### src/rtl/shacc_seq.sv
// rtl/shacc_seq.sv - bit-plane shift-accumulate sequencer, N channels; SHACC_SEQ_SAT_EN enables per-update saturation
module shacc_seq #(
    parameter int W    = 32,
    parameter int A    = 8,
    parameter int N    = 4,
    parameter int PMAX = 16,
    localparam int PW  = $clog2(PMAX + 1)
) (
    input  logic            clk,
    input  logic            rst,
    input  logic            clr,
    input  logic            start,
    input  logic [PW-1:0]   prec,
    input  logic            msb_neg,
    input  logic            in_valid,
    output logic            in_ready,
    input  logic [N*A-1:0]  I,
    output logic            out_valid,
    input  logic            out_ready,
    output logic [N*W-1:0]  O,
    output logic            busy
);

    typedef enum logic [1:0] {IDLE, ACC, DONE} state_t;

    state_t          state_q, state_d;
    logic [PW-1:0]   cnt_q, cnt_d;
    logic [PW-1:0]   prec_q, prec_d;
    logic            neg_q, neg_d;
    logic [N*W-1:0]  acc_q, acc_d;
    logic [N*W-1:0]  acc_upd;
    logic            first_neg;

    // Only the first plane of a two's-complement operand carries negative weight
    assign first_neg = (cnt_q == '0) && neg_q;

`ifdef SHACC_SEQ_SAT_EN
    localparam logic signed [W+1:0] SAT_MAX = {3'b000, {(W-1){1'b1}}};
    localparam logic signed [W+1:0] SAT_MIN = {3'b111, {(W-1){1'b0}}};
`endif

    for (genvar c = 0; c < N; c++) begin : g_ch
        logic [W-1:0] acc_c;
        assign acc_c = acc_q[c*W +: W];
`ifdef SHACC_SEQ_SAT_EN
        // Full-precision 2*acc +/- I, then clamp back into W bits
        logic signed [W+1:0] dbl_c, opnd_c, full_c;
        assign dbl_c  = {acc_c[W-1], acc_c, 1'b0};
        assign opnd_c = (W+2)'($signed(I[c*A +: A]));
        assign full_c = first_neg ? (dbl_c - opnd_c) : (dbl_c + opnd_c);
        assign acc_upd[c*W +: W] = (full_c > SAT_MAX) ? SAT_MAX[W-1:0] :
                                   (full_c < SAT_MIN) ? SAT_MIN[W-1:0] :
                                   full_c[W-1:0];
`else
        // Plain modulo-2^W shift-accumulate, confined to this channel's slice
        logic [W-1:0] dbl_c, opnd_c;
        assign dbl_c  = acc_c << 1;
        assign opnd_c = W'($signed(I[c*A +: A]));
        assign acc_upd[c*W +: W] = first_neg ? (dbl_c - opnd_c) : (dbl_c + opnd_c);
`endif
    end

    // State, counters and accumulators; reset discards any sequence in flight
    always_ff @(posedge clk or posedge rst) begin
        if (rst) begin
            state_q <= IDLE;
            cnt_q   <= '0;
            prec_q  <= PW'(1);
            neg_q   <= 1'b0;
            acc_q   <= '0;
        end else begin
            state_q <= state_d;
            cnt_q   <= cnt_d;
            prec_q  <= prec_d;
            neg_q   <= neg_d;
            acc_q   <= acc_d;
        end
    end

    // Next-state: latch config on start, accumulate accepted beats, clr overrides all
    always_comb begin
        state_d = state_q;
        cnt_d   = cnt_q;
        prec_d  = prec_q;
        neg_d   = neg_q;
        acc_d   = acc_q;
        case (state_q)
            IDLE: begin
                if (start) begin
                    if (prec == '0)
                        prec_d = PW'(1);
                    else if (prec > PW'(PMAX))
                        prec_d = PW'(PMAX);
                    else
                        prec_d = prec;
                    neg_d   = msb_neg;
                    acc_d   = '0;
                    cnt_d   = '0;
                    state_d = ACC;
                end
            end
            ACC: begin
                if (in_valid) begin
                    acc_d = acc_upd;
                    cnt_d = cnt_q + PW'(1);
                    if (cnt_q == prec_q - PW'(1))
                        state_d = DONE;
                end
            end
            DONE: begin
                if (out_ready)
                    state_d = IDLE;
            end
            default: state_d = IDLE;
        endcase
        if (clr) begin
            state_d = IDLE;
            acc_d   = '0;
            cnt_d   = '0;
        end
    end

    assign in_ready  = (state_q == ACC);
    assign out_valid = (state_q == DONE);
    assign busy      = (state_q != IDLE);
    assign O         = acc_q;

endmodule

### config.mk
export PLATFORM = ihp-sg13g2
export DESIGN_NAME = shacc_seq
export DESIGN_NICKNAME = d
export VERILOG_FILES = /design/src/rtl/shacc_seq.sv
export SDC_FILE = /design/constraint.sdc
export NUM_CORES = 1
export LEC_CHECK = 0
export ABC_AREA = 1
export BUFFER_PORTS_ARGS = -buffer_cell sg13g2_buf_1
export CAP_MARGIN = 20
export CORE_ASPECT_RATIO = 0.6
export CORE_UTILIZATION = 50
export DETAILED_ROUTE_END_ITERATION = 8
export GPL_ROUTABILITY_DRIVEN = 0
export PLACE_DENSITY = 0.75
export SYNTH_ARGS = -nofsm -noshare
export SYNTH_HDL_FRONTEND = slang
export SYNTH_SLANG_ARGS = --single-unit
### constraint.sdc
create_clock -name clk -period 3.25 [get_ports clk]
set_input_delay 0.4875 -clock clk [delete_from_list [all_inputs] [get_ports clk]]
set_output_delay 0.4875 -clock clk [all_outputs]
set_load 0.02 [all_outputs]
# ---- Yosys cells after proc, flatten, opt, wreduce, memory -nomap -nowiden
# Cells that the tools add are included.
dict set report op_classes {
  addsub 10
  order_cmp 1
  eq_ne 7
  muxes 20
  reduce_logical 9
}
# cell n
set ops {}
lappend ops {{two-way mux 128 bit} 3}
lappend ops {{case mux 128 bit (2 select lines)} 1}
lappend ops {{adder 32 bit} 4}
lappend ops {{two-way mux 32 bit} 4}
lappend ops {{subtractor 32 bit} 4}
lappend ops {{two-way mux 5 bit} 5}
lappend ops {{zero test 5 bit} 2}
lappend ops {{two-way mux 2 bit} 5}
lappend ops {{case mux 5 bit (2 select lines)} 1}
lappend ops {{inequality test 3 x 2 -> 1 bit (second input constant)} 2}
lappend ops {{inequality test 3 bit (second input constant)} 2}
lappend ops {{case mux 2 bit (3 select lines)} 1}
lappend ops {{adder 5 x 1 -> 5 bit (second input constant)} 1}
lappend ops {{equality test 5 bit} 1}
lappend ops {{> comparator 5 bit (second input constant)} 1}
lappend ops {{subtractor 5 x 1 -> 5 bit (second input constant)} 1}
lappend ops {{AND reduction 4 bit} 1}
lappend ops {{AND reduction 3 bit} 1}
lappend ops {{nonzero test 3 bit} 1}
lappend ops {{equality test 2 x 1 -> 1 bit (second input constant)} 1}
lappend ops {{equality test 2 bit (second input constant)} 1}
lappend ops {{zero test 2 bit} 1}
lappend ops {{AND reduction 2 bit} 1}
lappend ops {{nonzero test 2 bit} 1}
lappend ops {{logical AND 1 bit} 1}
dict set report word_totals {
  register_bits 141
  inputBits 44
  out_inout_bits 131
  wordCells 52
}

# ---- Depth between registers and ports, before layout
# Gate-level depths: netlist (run 1).
dict set report logic_depth {
  depth_word 6
  mapped_depth 41
  depth_no_buf 41
}

# ---- Worst setup path after synthesis (run 1)
# No wires, ideal clock.
dict set report synth_timing {
  path_type {input to register}
  start {input port I[2]}
  end {register acc_q[30] (netlist: O[30])}
  setup_ns 0.117
  t_arrival_ns 2.314
  required_time_ns 3.133
  slack_ns 0.819
  cell_stages 41
  path_buffers 0
  path_cell_list {inv_1 nand2_1 nand2_2 nand2b_2 o21ai_1 nand2_2 nand2_1 nand2b_2 nand2_2 nand2_2 nand2_1 nand2_1 nand2_2 nand2_2 nand2_2 nand2_1 nand2_1 nand2_1 [... 5 more ...] nand2_2 nand2_2 nand2_2 nand2_2 nand2_2 nand2_2 nand2_1 nand2_2 nand2_2 nand2_2 nand2_1 nand2_2 nand2_1 nand2_2 nand2_1 nand2_1 nand3_1 nand2_1}
}
dict set report synth_between {
  elab_chain_cells 5
  elab_cells_between_ends 6
  cone_classes {add/sub: 2; mux: 4}
}
# item line_no
set synth_lines {}
lappend synth_lines {{start: declaration} 17} ;# input logic [N*A-1:0] I,
lappend synth_lines {{adder 32 bit / subtractor 32 bit (equally long branches)} 59} ;# assign acc_upd[c*W +: W] = first_neg ? (dbl_c - opnd_c) : (dbl_c + opnd_c);
lappend synth_lines {{two-way mux 32 bit *} 59}
lappend synth_lines {{two-way mux 128 bit *} 103} ;# if (in_valid) begin
lappend synth_lines {{case mux 128 bit (2 select lines) *} 87} ;# case (state_q)
lappend synth_lines {{two-way mux 128 bit *} 116} ;# if (clr) begin
lappend synth_lines {{end signal: assignment} 70} ;# acc_q <= '0;
lappend synth_lines {{end signal: assignment} 76} ;# acc_q <= acc_d;
lappend synth_lines {{end: declaration} 30} ;# logic [N*W-1:0] acc_q, acc_d;
# Every way passes the cells marked *; elsewhere a longest branch is shown, timed or not. The select of a mux whose other input is x is not followed.
# A chain may end at the register's enable or synchronous reset.

# ---- Worst setup path in the final report (run 1)
dict set report layout_timing {
  start {input port I[15]}
  end {register acc_q[61] (netlist: O[61])}
}
# Same word-level chain as after synthesis.

==> impl_metrics.env, run 1 <==
export IMPL_status="finished with violations"
export IMPL_violations="max-fanout violations"
export IMPL_hp_class="flip-flop to flip-flop"
export IMPL_ff_latch_area_sq_um=6910
export IMPL_clk_pin_slew_ns=0.02
export IMPL_drv_fanout=1
export IMPL_setup_viol=0
export IMPL_hold_violations=0
export IMPL_fin_nets=2601
export IMPL_yosysSeqAreaShare_pct=26.4
export IMPL_period_minus_slack_ns=2.71
export IMPL_timing_final_ws_setup_ns=0.538
export IMPL_grt_pass1_vias=15700
export IMPL_cts_buffers=49
export IMPL_min_period_over_period_pct=83.4
export IMPL_grt_max_degree=17
export IMPL_worst_hold_slack_ns=0.301
export IMPL_cts_buffer_depth=3
export IMPL_p_switching_mw=5.37
export IMPL_cts_sinks=141
export IMPL_min_path_cells=2
export IMPL_final_fill_count=2985
export IMPL_path_cells="buf_1 -> buf_1 -> buf_2 -> buf_1 -> buf_2 -> buf_2 -> buf_1 -> buf_2 -> xnor2_1 -> inv_1 -> nor2_1 -> nand2_1 -> nand2_1 -> nand2_1 -> nand2_1 -> nand2_1 -> nand2_2 -> a21oi_1 -> o21ai_1 -> nand2_1"
export IMPL_drt_iter0_drc=1021
export IMPL_port_buffers=174
export IMPL_cellInternalPower_mw=7.28
export IMPL_final_max_slew_violation_count=0
export IMPL_die_width_um=330
export IMPL_critPathKind="primary input to flip-flop"
export IMPL_p_leak_nw=1530
export IMPL_taps=0
export IMPL_powerDensity_nw_per_um2=433
export IMPL_synth_area_per_cell_sq_um=11.1
export IMPL_ctsHoldBuffers=0
export IMPL_crit_cells=20
export IMPL_placed_cells=2506
export IMPL_ir_drop_v=0.0168
export IMPL_grt_pass1_wl_um=95700
export IMPL_crit_buf_inv=9
export IMPL_cp_end_kind="flip-flop"
export IMPL_syn_inst=2364
export IMPL_ys_seq_elements=141
export IMPL_wl_per_cell_um=23.7
export IMPL_yosys_warnings=1
export IMPL_dp_hpwl_um=48700
export IMPL_grt_util_all_layers_pct=11.1
export IMPL_io_pins=175
export IMPL_syn_num_nets=2408
export IMPL_die_area_sq_um=70000
export IMPL_drcViolationCount=0
export IMPL_layout_area_overhead_vs_synth_pct=11.8
export IMPL_rsz0062_at_grt="no"
export IMPL_p_sw_share_pct=42.4
export IMPL_cp_required_ns=3.42
export IMPL_cp_arrival_ns=2.88
export IMPL_vias=15800
export IMPL_p_comb_share_pct=46.1
export IMPL_initial_core_util_pct=51.0
export IMPL_final_setup_tns_ns=0
export IMPL_postCtsResizedCells=0
export IMPL_clkPwrFrac_pct=23.7
export IMPL_cts_tree="done"
export IMPL_drtPass1Iterations=5
export IMPL_antenna_found_initial=0
export IMPL_ys_types=31
export IMPL_die_h_um=212
export IMPL_critPathTopFamily="buffers and inverters"
export IMPL_antenna_diode_count=0
export IMPL_fmax_mhz=369
export IMPL_multiInputGateArea_sq_um=16100
export IMPL_avgViaCountPerCell=6.15
export IMPL_worst_path_most_repeated_cell="nand2_1"
export IMPL_preCtsSetupSlack_ns=0.294
export IMPL_crit_fanout=8
export IMPL_wl_um=60700
export IMPL_postCtsSetupRepairBufs=0
export IMPL_cts_max_level=5
export IMPL_drive_gt1_share_pct=11.8
export IMPL_clock_skew_ns=0.00579
export IMPL_fp_row_count=46
export IMPL_grt_overflow=0
export IMPL_ys_flop_type="dfrbpq_1"
export IMPL_power_frac_seq_pct=30.2
export IMPL_drv_cap=0
export IMPL_critPathMaxStageDelay_ns=0.22
export IMPL_root_buffer="buf_16"
export IMPL_syn_area_sq_um=26100
export IMPL_slew_headroom_pct=82.1
export IMPL_clock_latency_ns=0.30
export IMPL_worst_slew_pin_slew_ns=0.450
export IMPL_cp_start_kind="primary input"
export IMPL_ant_nets=0
export IMPL_fp_coreArea_sq_um=51200
export IMPL_rr_worst_depth=28
export IMPL_slowest_stage="buf_1"
export IMPL_final_cells=2568
[cell usage after synthesis, types with 3 or more instances]
| library cell | instances | share of area [%] |
|---|---|---|
| nor2b_1 | 21 | 0.73 |
| nor3_1 | 11 | 0.38 |
| buf_4 | 26 | 1.4 |
| nor2_2 | 11 | 0.46 |
| nand3b_1 | 13 | 0.63 |
| a22oi_1 | 5 | 0.21 |
| a21oi_2 | 21 | 1.2 |
| inv_2 | 12 | 0.33 |
| mux2_1 | 4 | 0.28 |
| xor2_1 | 40 | 2.2 |
| a21o_1 | 5 | 0.24 |
| and3_1 | 4 | 0.19 |
| buf_1 | 117 | 3.3 |
| inv_4 | 4 | 0.17 |
| dfrbpq_1 | 141 | 26 |
| a21oi_1 | 200 | 6.9 |
| nand2_2 | 191 | 8.0 |
| buf_2 | 37 | 1.3 |
| and2_1 | 14 | 0.49 |
| nand2_1 | 322 | 8.9 |
| nand2b_2 | 4 | 0.22 |
| o21ai_1 | 445 | 15 |
| nand2b_1 | 25 | 0.87 |
| nand3_1 | 113 | 3.9 |
| nor2_1 | 258 | 7.2 |
| inv_1 | 262 | 5.5 |
| xnor2_1 | 52 | 2.9 |
| nand4_1 | 3 | 0.13 |
[cell families after synthesis]
logic type,after synthesis,synth area share [%]
mux,4,0.278
simple gates,993,32.2
buf+inv,458,11.9
flops,141,26.4
compound gates,676,24.0
xor+xnor,92,5.11
[per-stage QoR]
stage | utilization [%] | total power, mW | cell area [sq um]
floorplan | - | 8.13 | 26100
global placement | 52.5 | 9.39 | 26900
detailed placement | 52.5 | 9.54 | 26900
CTS | 57.0 | 12.6 | 29200
global route | 57.0 | 13.5 | 29200
finish | 57.0 | 12.6 | 29200
[final cells by class]
class,count,area share (%)
Multi-Input combinational cell,1765,55.1
Sequential cell,141,23.6
Timing Repair Buffer,322,8.06
Clock buffer,49,7.61
Inverter,278,5.33
Clock inverter,13,0.242
[layer usage]
layer / wire length (um) / vias to the layer above / track usage, %
Metal1: - / 8070 / -
Metal2: 28600 / 7192 / 24.5
Metal3: 29700 / 517 / 20.0
Metal4: 2460 / 9 / 0.225
Metal5: 47 / - / 0
[worst paths after layout]
kind	from	endpoint	slack (ns)
worst max-delay path	I[15]	O[61]$_DFFE_PP0P_	0.54
worst min-delay path	O[63]$_DFFE_PP0P_	O[63]$_DFFE_PP0P_	0.30
worst max register to register	O[97]$_DFFE_PP0P_	O[126]$_DFFE_PP0P_	0.61
worst min register to register	O[63]$_DFFE_PP0P_	O[63]$_DFFE_PP0P_	0.30
max in group asynchronous	rst	O[113]$_DFFE_PP0P_	1.80
min in group asynchronous	rst	O[24]$_DFFE_PP0P_	0.71
[power by group through the flow]
stage / clock network (mW) / registers, mW / logic [mW]
2_1_floorplan: 0 / 3.72 / 4.41
3_3_place_gp: 0 / 3.81 / 5.58
3_5_place_dp: 0 / 3.82 / 5.72
4_1_cts: 3.02 / 3.81 / 5.76
5_1_grt: 3.10 / 3.90 / 6.46
6_report: 2.99 / 3.82 / 5.83
[registers in the layout, indices dropped and copies added (netlist names)]
register,cells
cnt_q,5
neg_q,1
O,128
state_q,2
prec_q,5
[worst reg2reg max path, delay by kind of cell (launching register included)]
family | cells | stage delay (ns)
compound gates | 7 | 0.81
flops | 1 | 0.25
simple gates | 21 | 1.44
[layout by cell type, fill, tap and decap left out, types with 40 or more instances in the layout]
cell type / count
buf_1: 313
inv_1: 275
a21oi_1: 200
nand3_1: 113
buf_16: 49
nand2_1: 322
nor2_1: 258
xnor2_1: 52
dfrbpq_1: 141
xor2_1: 40
o21ai_1: 445
nand2_2: 191
No activity file was read; power rests on OpenSTA's default activity.
==> run 2: changes to the inputs <==
clock period = 2.25 ns   (was 3.25 ns; I/O delays follow)
==> run 2 against run 1 <==
Routed wire length grew 36%. Cell count rose by 28%. Critical path depth rose by 12. Core utilization up 13 points. Worst hold slack got worse by 0.065 ns. The run ends with max-fanout violations, negative setup slack unresolved. First-iteration DRC count up 76%. Clock power rose by 46%. Clock skew increased by 0.0040 ns. Combinational power increased by 96%. Register-to-register slack got worse by 1.2 ns. Largest cell class unchanged. Setup slack worse by 1.2 ns. Via count up 28%.
==> impl_metrics.env, run 2 (synthesis gave the netlist of run 1 again) <==
export IMPL_drtPass1Iterations=5
export IMPL_final_cells=3294
export IMPL_fin_nets=3327
export IMPL_drt_iter0_drc=1801
export IMPL_worst_slew_pin_slew_ns=0.358
export IMPL_grtUsagemetal4_pct=1.57
export IMPL_cp_start_kind="flip-flop"
export IMPL_die_width_um=330
export IMPL_grt_max_degree=17
export IMPL_clock_skew_ns=0.00980
export IMPL_slew_headroom_pct=85.7
export IMPL_cp_required_ns=2.42
export IMPL_preCtsSetupSlack_ns=-0.480
export IMPL_worst_path_most_repeated_cell="buf_1"
export IMPL_min_period_over_period_pct=128
export IMPL_drv_cap=0
export IMPL_worst_r2r_setup_slack_ns=-0.63
export IMPL_port_buffers=174
export IMPL_p_leak_nw=1250
export IMPL_cts_buffers=49
export IMPL_status="finished with violations"
export IMPL_use_metal3_pct=22.3
export IMPL_slowest_stage="dfrbpq_2"
export IMPL_grt_pass1_vias=18600
export IMPL_powerDensity_nw_per_um2=595
export IMPL_finalPower_mw=21.3
export IMPL_critPathMaxStageDelay_ns=0.19
export IMPL_dp_hpwl_um=51600
export IMPL_final_max_slew_violation_count=0
export IMPL_grt_util_all_layers_pct=14.1
export IMPL_placed_cells=2825
export IMPL_fp_row_count=46
export IMPL_crit_fanout=3
export IMPL_utilization_pct=70.0
export IMPL_violations="max-fanout violations, negative setup slack"
export IMPL_fmax_mhz=347
export IMPL_grt_overflow=0
export IMPL_layout_area_overhead_vs_synth_pct=37.2
export IMPL_final_common_cell="buf_1"
export IMPL_hold_violations=0
export IMPL_taps=0
export IMPL_timing_final_ws_setup_ns=-0.633
export IMPL_critPathKind="flip-flop to flip-flop"
export IMPL_grt_pass1_wl_um=120000
export IMPL_ctsHoldBuffers=0
export IMPL_busiest_layer="Metal2"
export IMPL_setup_viol=65
export IMPL_largest_reg_flops=128
export IMPL_root_buffer="buf_16"
export IMPL_clock_latency_ns=0.30
export IMPL_drcViolationCount=0
export IMPL_worst_hold_slack_ns=0.236
export IMPL_drive_gt1_share_pct=18.0
export IMPL_antenna_found_initial=0
export IMPL_drv_fanout=1
export IMPL_avgViaCountPerCell=6.15
export IMPL_period_minus_slack_ns=2.88
export IMPL_cts_sinks=141
export IMPL_fp_coreArea_sq_um=51200
export IMPL_cellInternalPower_mw=12.0
export IMPL_clkPwrFrac_pct=20.4
export IMPL_wl_per_cell_um=25.0
export IMPL_final_fill_count=2403
export IMPL_hp_class="primary input to flip-flop"
export IMPL_cts_max_level=5
export IMPL_p_switching_mw=9.34
export IMPL_p_comb_share_pct=53.6
export IMPL_io_pins=175
export IMPL_ir_drop_v=0.0175
export IMPL_initial_core_util_pct=51.0
export IMPL_vias=20300
export IMPL_wl_um=82300
export IMPL_cts_buffer_depth=3
export IMPL_cts_tree="done"
export IMPL_power_frac_seq_pct=26.0
export IMPL_antenna_diode_count=0
export IMPL_p_sw_share_pct=43.8
export IMPL_die_area_sq_um=70000
export IMPL_clk_pin_slew_ns=0.02
export IMPL_grtUsagemetal2_pct=33.6
export IMPL_ant_nets=0
export IMPL_cp_end_kind="flip-flop"
export IMPL_most_common_layout_cells="buf_1 (952), o21ai_1 (445), nand2_2 (318)"
export IMPL_cp_arrival_ns=3.06
export IMPL_die_h_um=212
export IMPL_rsz0062_at_grt="yes"
[run 2: cell types whose count changed in the layout (fill, tap and decap cells not counted), moves of 10 or more]
cell | previous run | this run
nand2_2 | 191 | 318
dfrbpq_2 | 0 | 10
nor2_1 | 258 | 247
a21oi_2 | 21 | 70
dfrbpq_1 | 141 | 131
nand2_1 | 322 | 195
buf_8 | 0 | 24
buf_2 | 9 | 69
buf_1 | 313 | 952
a21oi_1 | 200 | 151
nor2_2 | 11 | 22
[run 2: area by class of cell]
type                            instances  area (sq um)  share of cell area, %
Sequential cell                       141          6930                   19.3
Timing Repair Buffer                 1048          8180                   22.8
Multi-Input combinational cell       1765         16900                   47.0
Clock inverter                         13          70.8                  0.197
Clock buffer                           49          2220                   6.20
Inverter                              278          1590                   4.45
[run 2: per-stage QoR]
stage                     TNS, ns  instance area [sq um]
after floorplan           -0.0663                  26200
after global routing       -29.71                  35900
after detailed placement   -14.59                  29500
after CTS                   -4.91                  34600
final                      -16.36                  35900
after global placement     -10.73                  29500
[run 2: critical path: cells and delay by family, from the launching register on]
kind	cells	cell delay, ns
compound gates	3	0.27
buf+inv	28	2.12
flops	1	0.19
xor+xnor	1	0.18
[run 2: worst paths after layout]
check,startpoint,endpoint,cells after the start
max,O[33]$_DFFE_PP0P_,O[34]$_DFFE_PP0P_,32
min,msb_neg,neg_q$_DFFE_PP0P_,2
max reg2reg,O[33]$_DFFE_PP0P_,O[34]$_DFFE_PP0P_,32
min reg2reg,O[95]$_DFFE_PP0P_,O[95]$_DFFE_PP0P_,2
max in group asynchronous,rst,O[14]$_DFFE_PP0P_,5
min in group asynchronous,rst,O[32]$_DFFE_PP0P_,3
[run 2: timing repair]
item	CTS	global route
setup buffers	338	239
pin swaps	56	101
hold endpoints to repair	0	0
endpoints found under the setup margin	39	79
resized for setup	129	150
[run 2: power by group through the flow]
stage,registers (mW),clock network (mW),logic [mW]
6_report,5.54,4.36,11.4
4_1_cts,5.49,4.36,10.2
3_3_place_gp,5.47,0,8.82
5_1_grt,5.65,4.50,12.4
3_5_place_dp,5.50,0,9.10
2_1_floorplan,5.35,0,6.38
[run 2: per-layer routing]
layer / wire (um) / up-vias
Metal1: - / 9539
Metal2: 37500 / 9183
Metal3: 34400 / 1515
Metal4: 10100 / 32
Metal5: 233 / -
==> run 3: changes to the inputs <==
REMOVE_ABC_BUFFERS = 1   (was unset)
SETUP_SLACK_MARGIN = 0.3   (was unset)
==> run 3 against run 2 <==
The run still ends with max-fanout violations, negative setup slack unresolved. Die area stayed put. Sequential power grew 0.7%. Register-to-register slack got worse by 0.09 ns. Clock power increased by 1%. Clock skew up 0.0019 ns. Final area up 6.1%. Core utilization increased by 4.3 points. First-iteration DRC count increased by 25%. Via count rose by 11%. Worst hold slack lost 0.012 ns.
==> impl_metrics.env, run 3 (synthesis gave the netlist of run 1 again) <==
export IMPL_antenna_found_initial=0
export IMPL_drtPass1Iterations=5
export IMPL_cts_buffers=49
export IMPL_wl_per_cell_um=26.2
export IMPL_preCtsSetupSlack_ns=-0.421
export IMPL_cts_max_level=5
export IMPL_clk_pin_slew_ns=0.02
export IMPL_final_setup_tns_ns=-28.39
export IMPL_finalPower_mw=22.5
export IMPL_grt_pass1_wl_um=127000
export IMPL_final_common_cell="buf_1"
export IMPL_io_pins=175
export IMPL_dp_hpwl_um=51000
export IMPL_period_minus_slack_ns=2.97
export IMPL_clock_latency_ns=0.30
export IMPL_drv_fanout=1
export IMPL_fp_row_count=46
export IMPL_min_period_over_period_pct=132
export IMPL_taps=0
export IMPL_port_buffers=174
export IMPL_powerDensity_nw_per_um2=590
export IMPL_worst_slew_pin_slew_ns=0.351
export IMPL_crit_fanout=3
export IMPL_initial_core_util_pct=51.0
export IMPL_grt_overflow=0
export IMPL_timing_final_ws_setup_ns=-0.723
export IMPL_antenna_diode_count=0
export IMPL_root_buffer="buf_16"
export IMPL_cts_tree="done"
export IMPL_rr_worst_depth=35
export IMPL_clkPwrFrac_pct=19.7
export IMPL_worst_path_most_repeated_cell="buf_1"
export IMPL_cp_start_kind="flip-flop"
export IMPL_setup_viol=82
export IMPL_grt_util_all_layers_pct=15.0
export IMPL_clock_skew_ns=0.0117
export IMPL_grt_pass1_vias=19700
export IMPL_avgViaCountPerCell=6.34
export IMPL_ir_drop_v=0.0149
export IMPL_min_path_cells=3
export IMPL_final_max_slew_violation_count=0
export IMPL_vias=22600
export IMPL_p_sw_share_pct=44.4
export IMPL_status="finished with violations"
export IMPL_critPathMaxStageDelay_ns=0.21
export IMPL_fmax_mhz=336
export IMPL_critPathKind="flip-flop to flip-flop"
export IMPL_slowest_stage="dfrbpq_2"
export IMPL_cellInternalPower_mw=12.5
export IMPL_fin_nets=3591
export IMPL_power_frac_seq_pct=24.8
export IMPL_drive_gt1_share_pct=20.1
export IMPL_drt_iter0_drc=2251
export IMPL_ant_nets=0
export IMPL_ctsHoldBuffers=0
export IMPL_die_h_um=212
export IMPL_cp_required_ns=2.41
export IMPL_violations="max-fanout violations, negative setup slack"
export IMPL_wl_um=93300
export IMPL_cts_sinks=141
export IMPL_cp_arrival_ns=3.13
export IMPL_hp_class="primary input to flip-flop"
export IMPL_most_common_layout_cells="buf_1 (1144), o21ai_1 (445), nand2_2 (328)"
export IMPL_die_area_sq_um=70000
export IMPL_rsz0062_at_grt="yes"
export IMPL_hold_violations=0
export IMPL_largest_reg_flops=128
export IMPL_p_leak_nw=1150
export IMPL_drv_cap=0
export IMPL_drcViolationCount=0
export IMPL_final_fill_count=2258
export IMPL_grt_max_degree=17
export IMPL_cp_end_kind="flip-flop"
export IMPL_slew_headroom_pct=86.0
export IMPL_post_dp_cell_area_sq_um=29500
export IMPL_p_switching_mw=9.98
export IMPL_cts_buffer_depth=3
export IMPL_fp_coreArea_sq_um=51200
export IMPL_final_cell_area_sq_um=38000
export IMPL_layout_area_overhead_vs_synth_pct=45.6
export IMPL_p_comb_share_pct=55.5
export IMPL_die_width_um=330
==> run 3: cell count changes in the layout (fill, tap and decap cells not counted), moves of 5 or more <==
cell,before,now
a21oi_2,70,90
buf_2,69,144
buf_8,24,19
nand2_2,318,328
buf_1,952,1144
a21oi_1,151,131
nor2_1,247,235
nor2_2,22,34
nand2_1,195,185
==> run 3: area by class of cell <==
class                      count  area (sq um)  share of cell area [%]
clock buffer                  49          2220                    5.84
clock inverter                13          70.8                   0.186
inverter                     278          1590                    4.19
multi-input combinational   1765         17100                    44.9
sequential                   141          6930                    18.2
timing repair buffer        1312         10200                    26.7
==> run 3: final timing paths <==
kind	from	endpoint	slack (ns)
min in group asynchronous	rst	O[57]$_DFFE_PP0P_	0.46
min reg2reg	O[63]$_DFFE_PP0P_	O[63]$_DFFE_PP0P_	0.29
max in group asynchronous	rst	O[88]$_DFFE_PP0P_	1.14
max	O[0]$_DFFE_PP0P_	O[2]$_DFFE_PP0P_	-0.72
max reg2reg	O[0]$_DFFE_PP0P_	O[2]$_DFFE_PP0P_	-0.72
min	prec[3]	prec_q[3]$_DFFE_PP0P_	0.22
==> run 3: per-layer routing <==
layer | routed length (um) | global-route usage [%] | share of wire, % | vias up
Metal1 | - | - | - | 10100
Metal4 | 16700 | 3.16 | 18 | 75
Metal2 | 40700 | 36.4 | 44 | 10100
Metal3 | 35600 | 22.1 | 38 | 2308
Metal5 | 375 | 0 | 0.40 | -
==> run 3: metrics by stage <==
step	instances	util, %	hold WS [ns]
2_1_floorplan	2184	-	0.290
3_3_place_gp	2839	57.6	0.283
3_5_place_dp	2839	57.6	0.284
4_1_cts	3388	69.9	0.189
5_1_grt	3558	74.2	0.203
6_report	3558	74.2	0.224
==> run 3: repair_timing <==
item	in CTS	in global routing
cloned	0	0
setup endpoints to repair	64	108
gates resized for setup	129	274
pin swaps	61	101
setup buffers	487	170
==> run 3: power by group through the flow <==
stage               Clock (mW)  Combinational (mW)  Sequential [mW]
floorplan                    0                5.50             5.63
global placement             0                8.77             5.47
detailed placement           0                9.06             5.51
CTS                       4.39                10.3             5.50
global route              4.54                13.4             5.66
finish                    4.42                12.5             5.58
==> run 3: worst max-delay path, delay by kind of cell, from the launching register on <==
| kind | cells | cell delay, ns |
|---|---|---|
| flops | 1 | 0.21 |
| compound gates | 4 | 0.33 |
| buf+inv | 29 | 2.21 |
| simple gates | 2 | 0.09 |
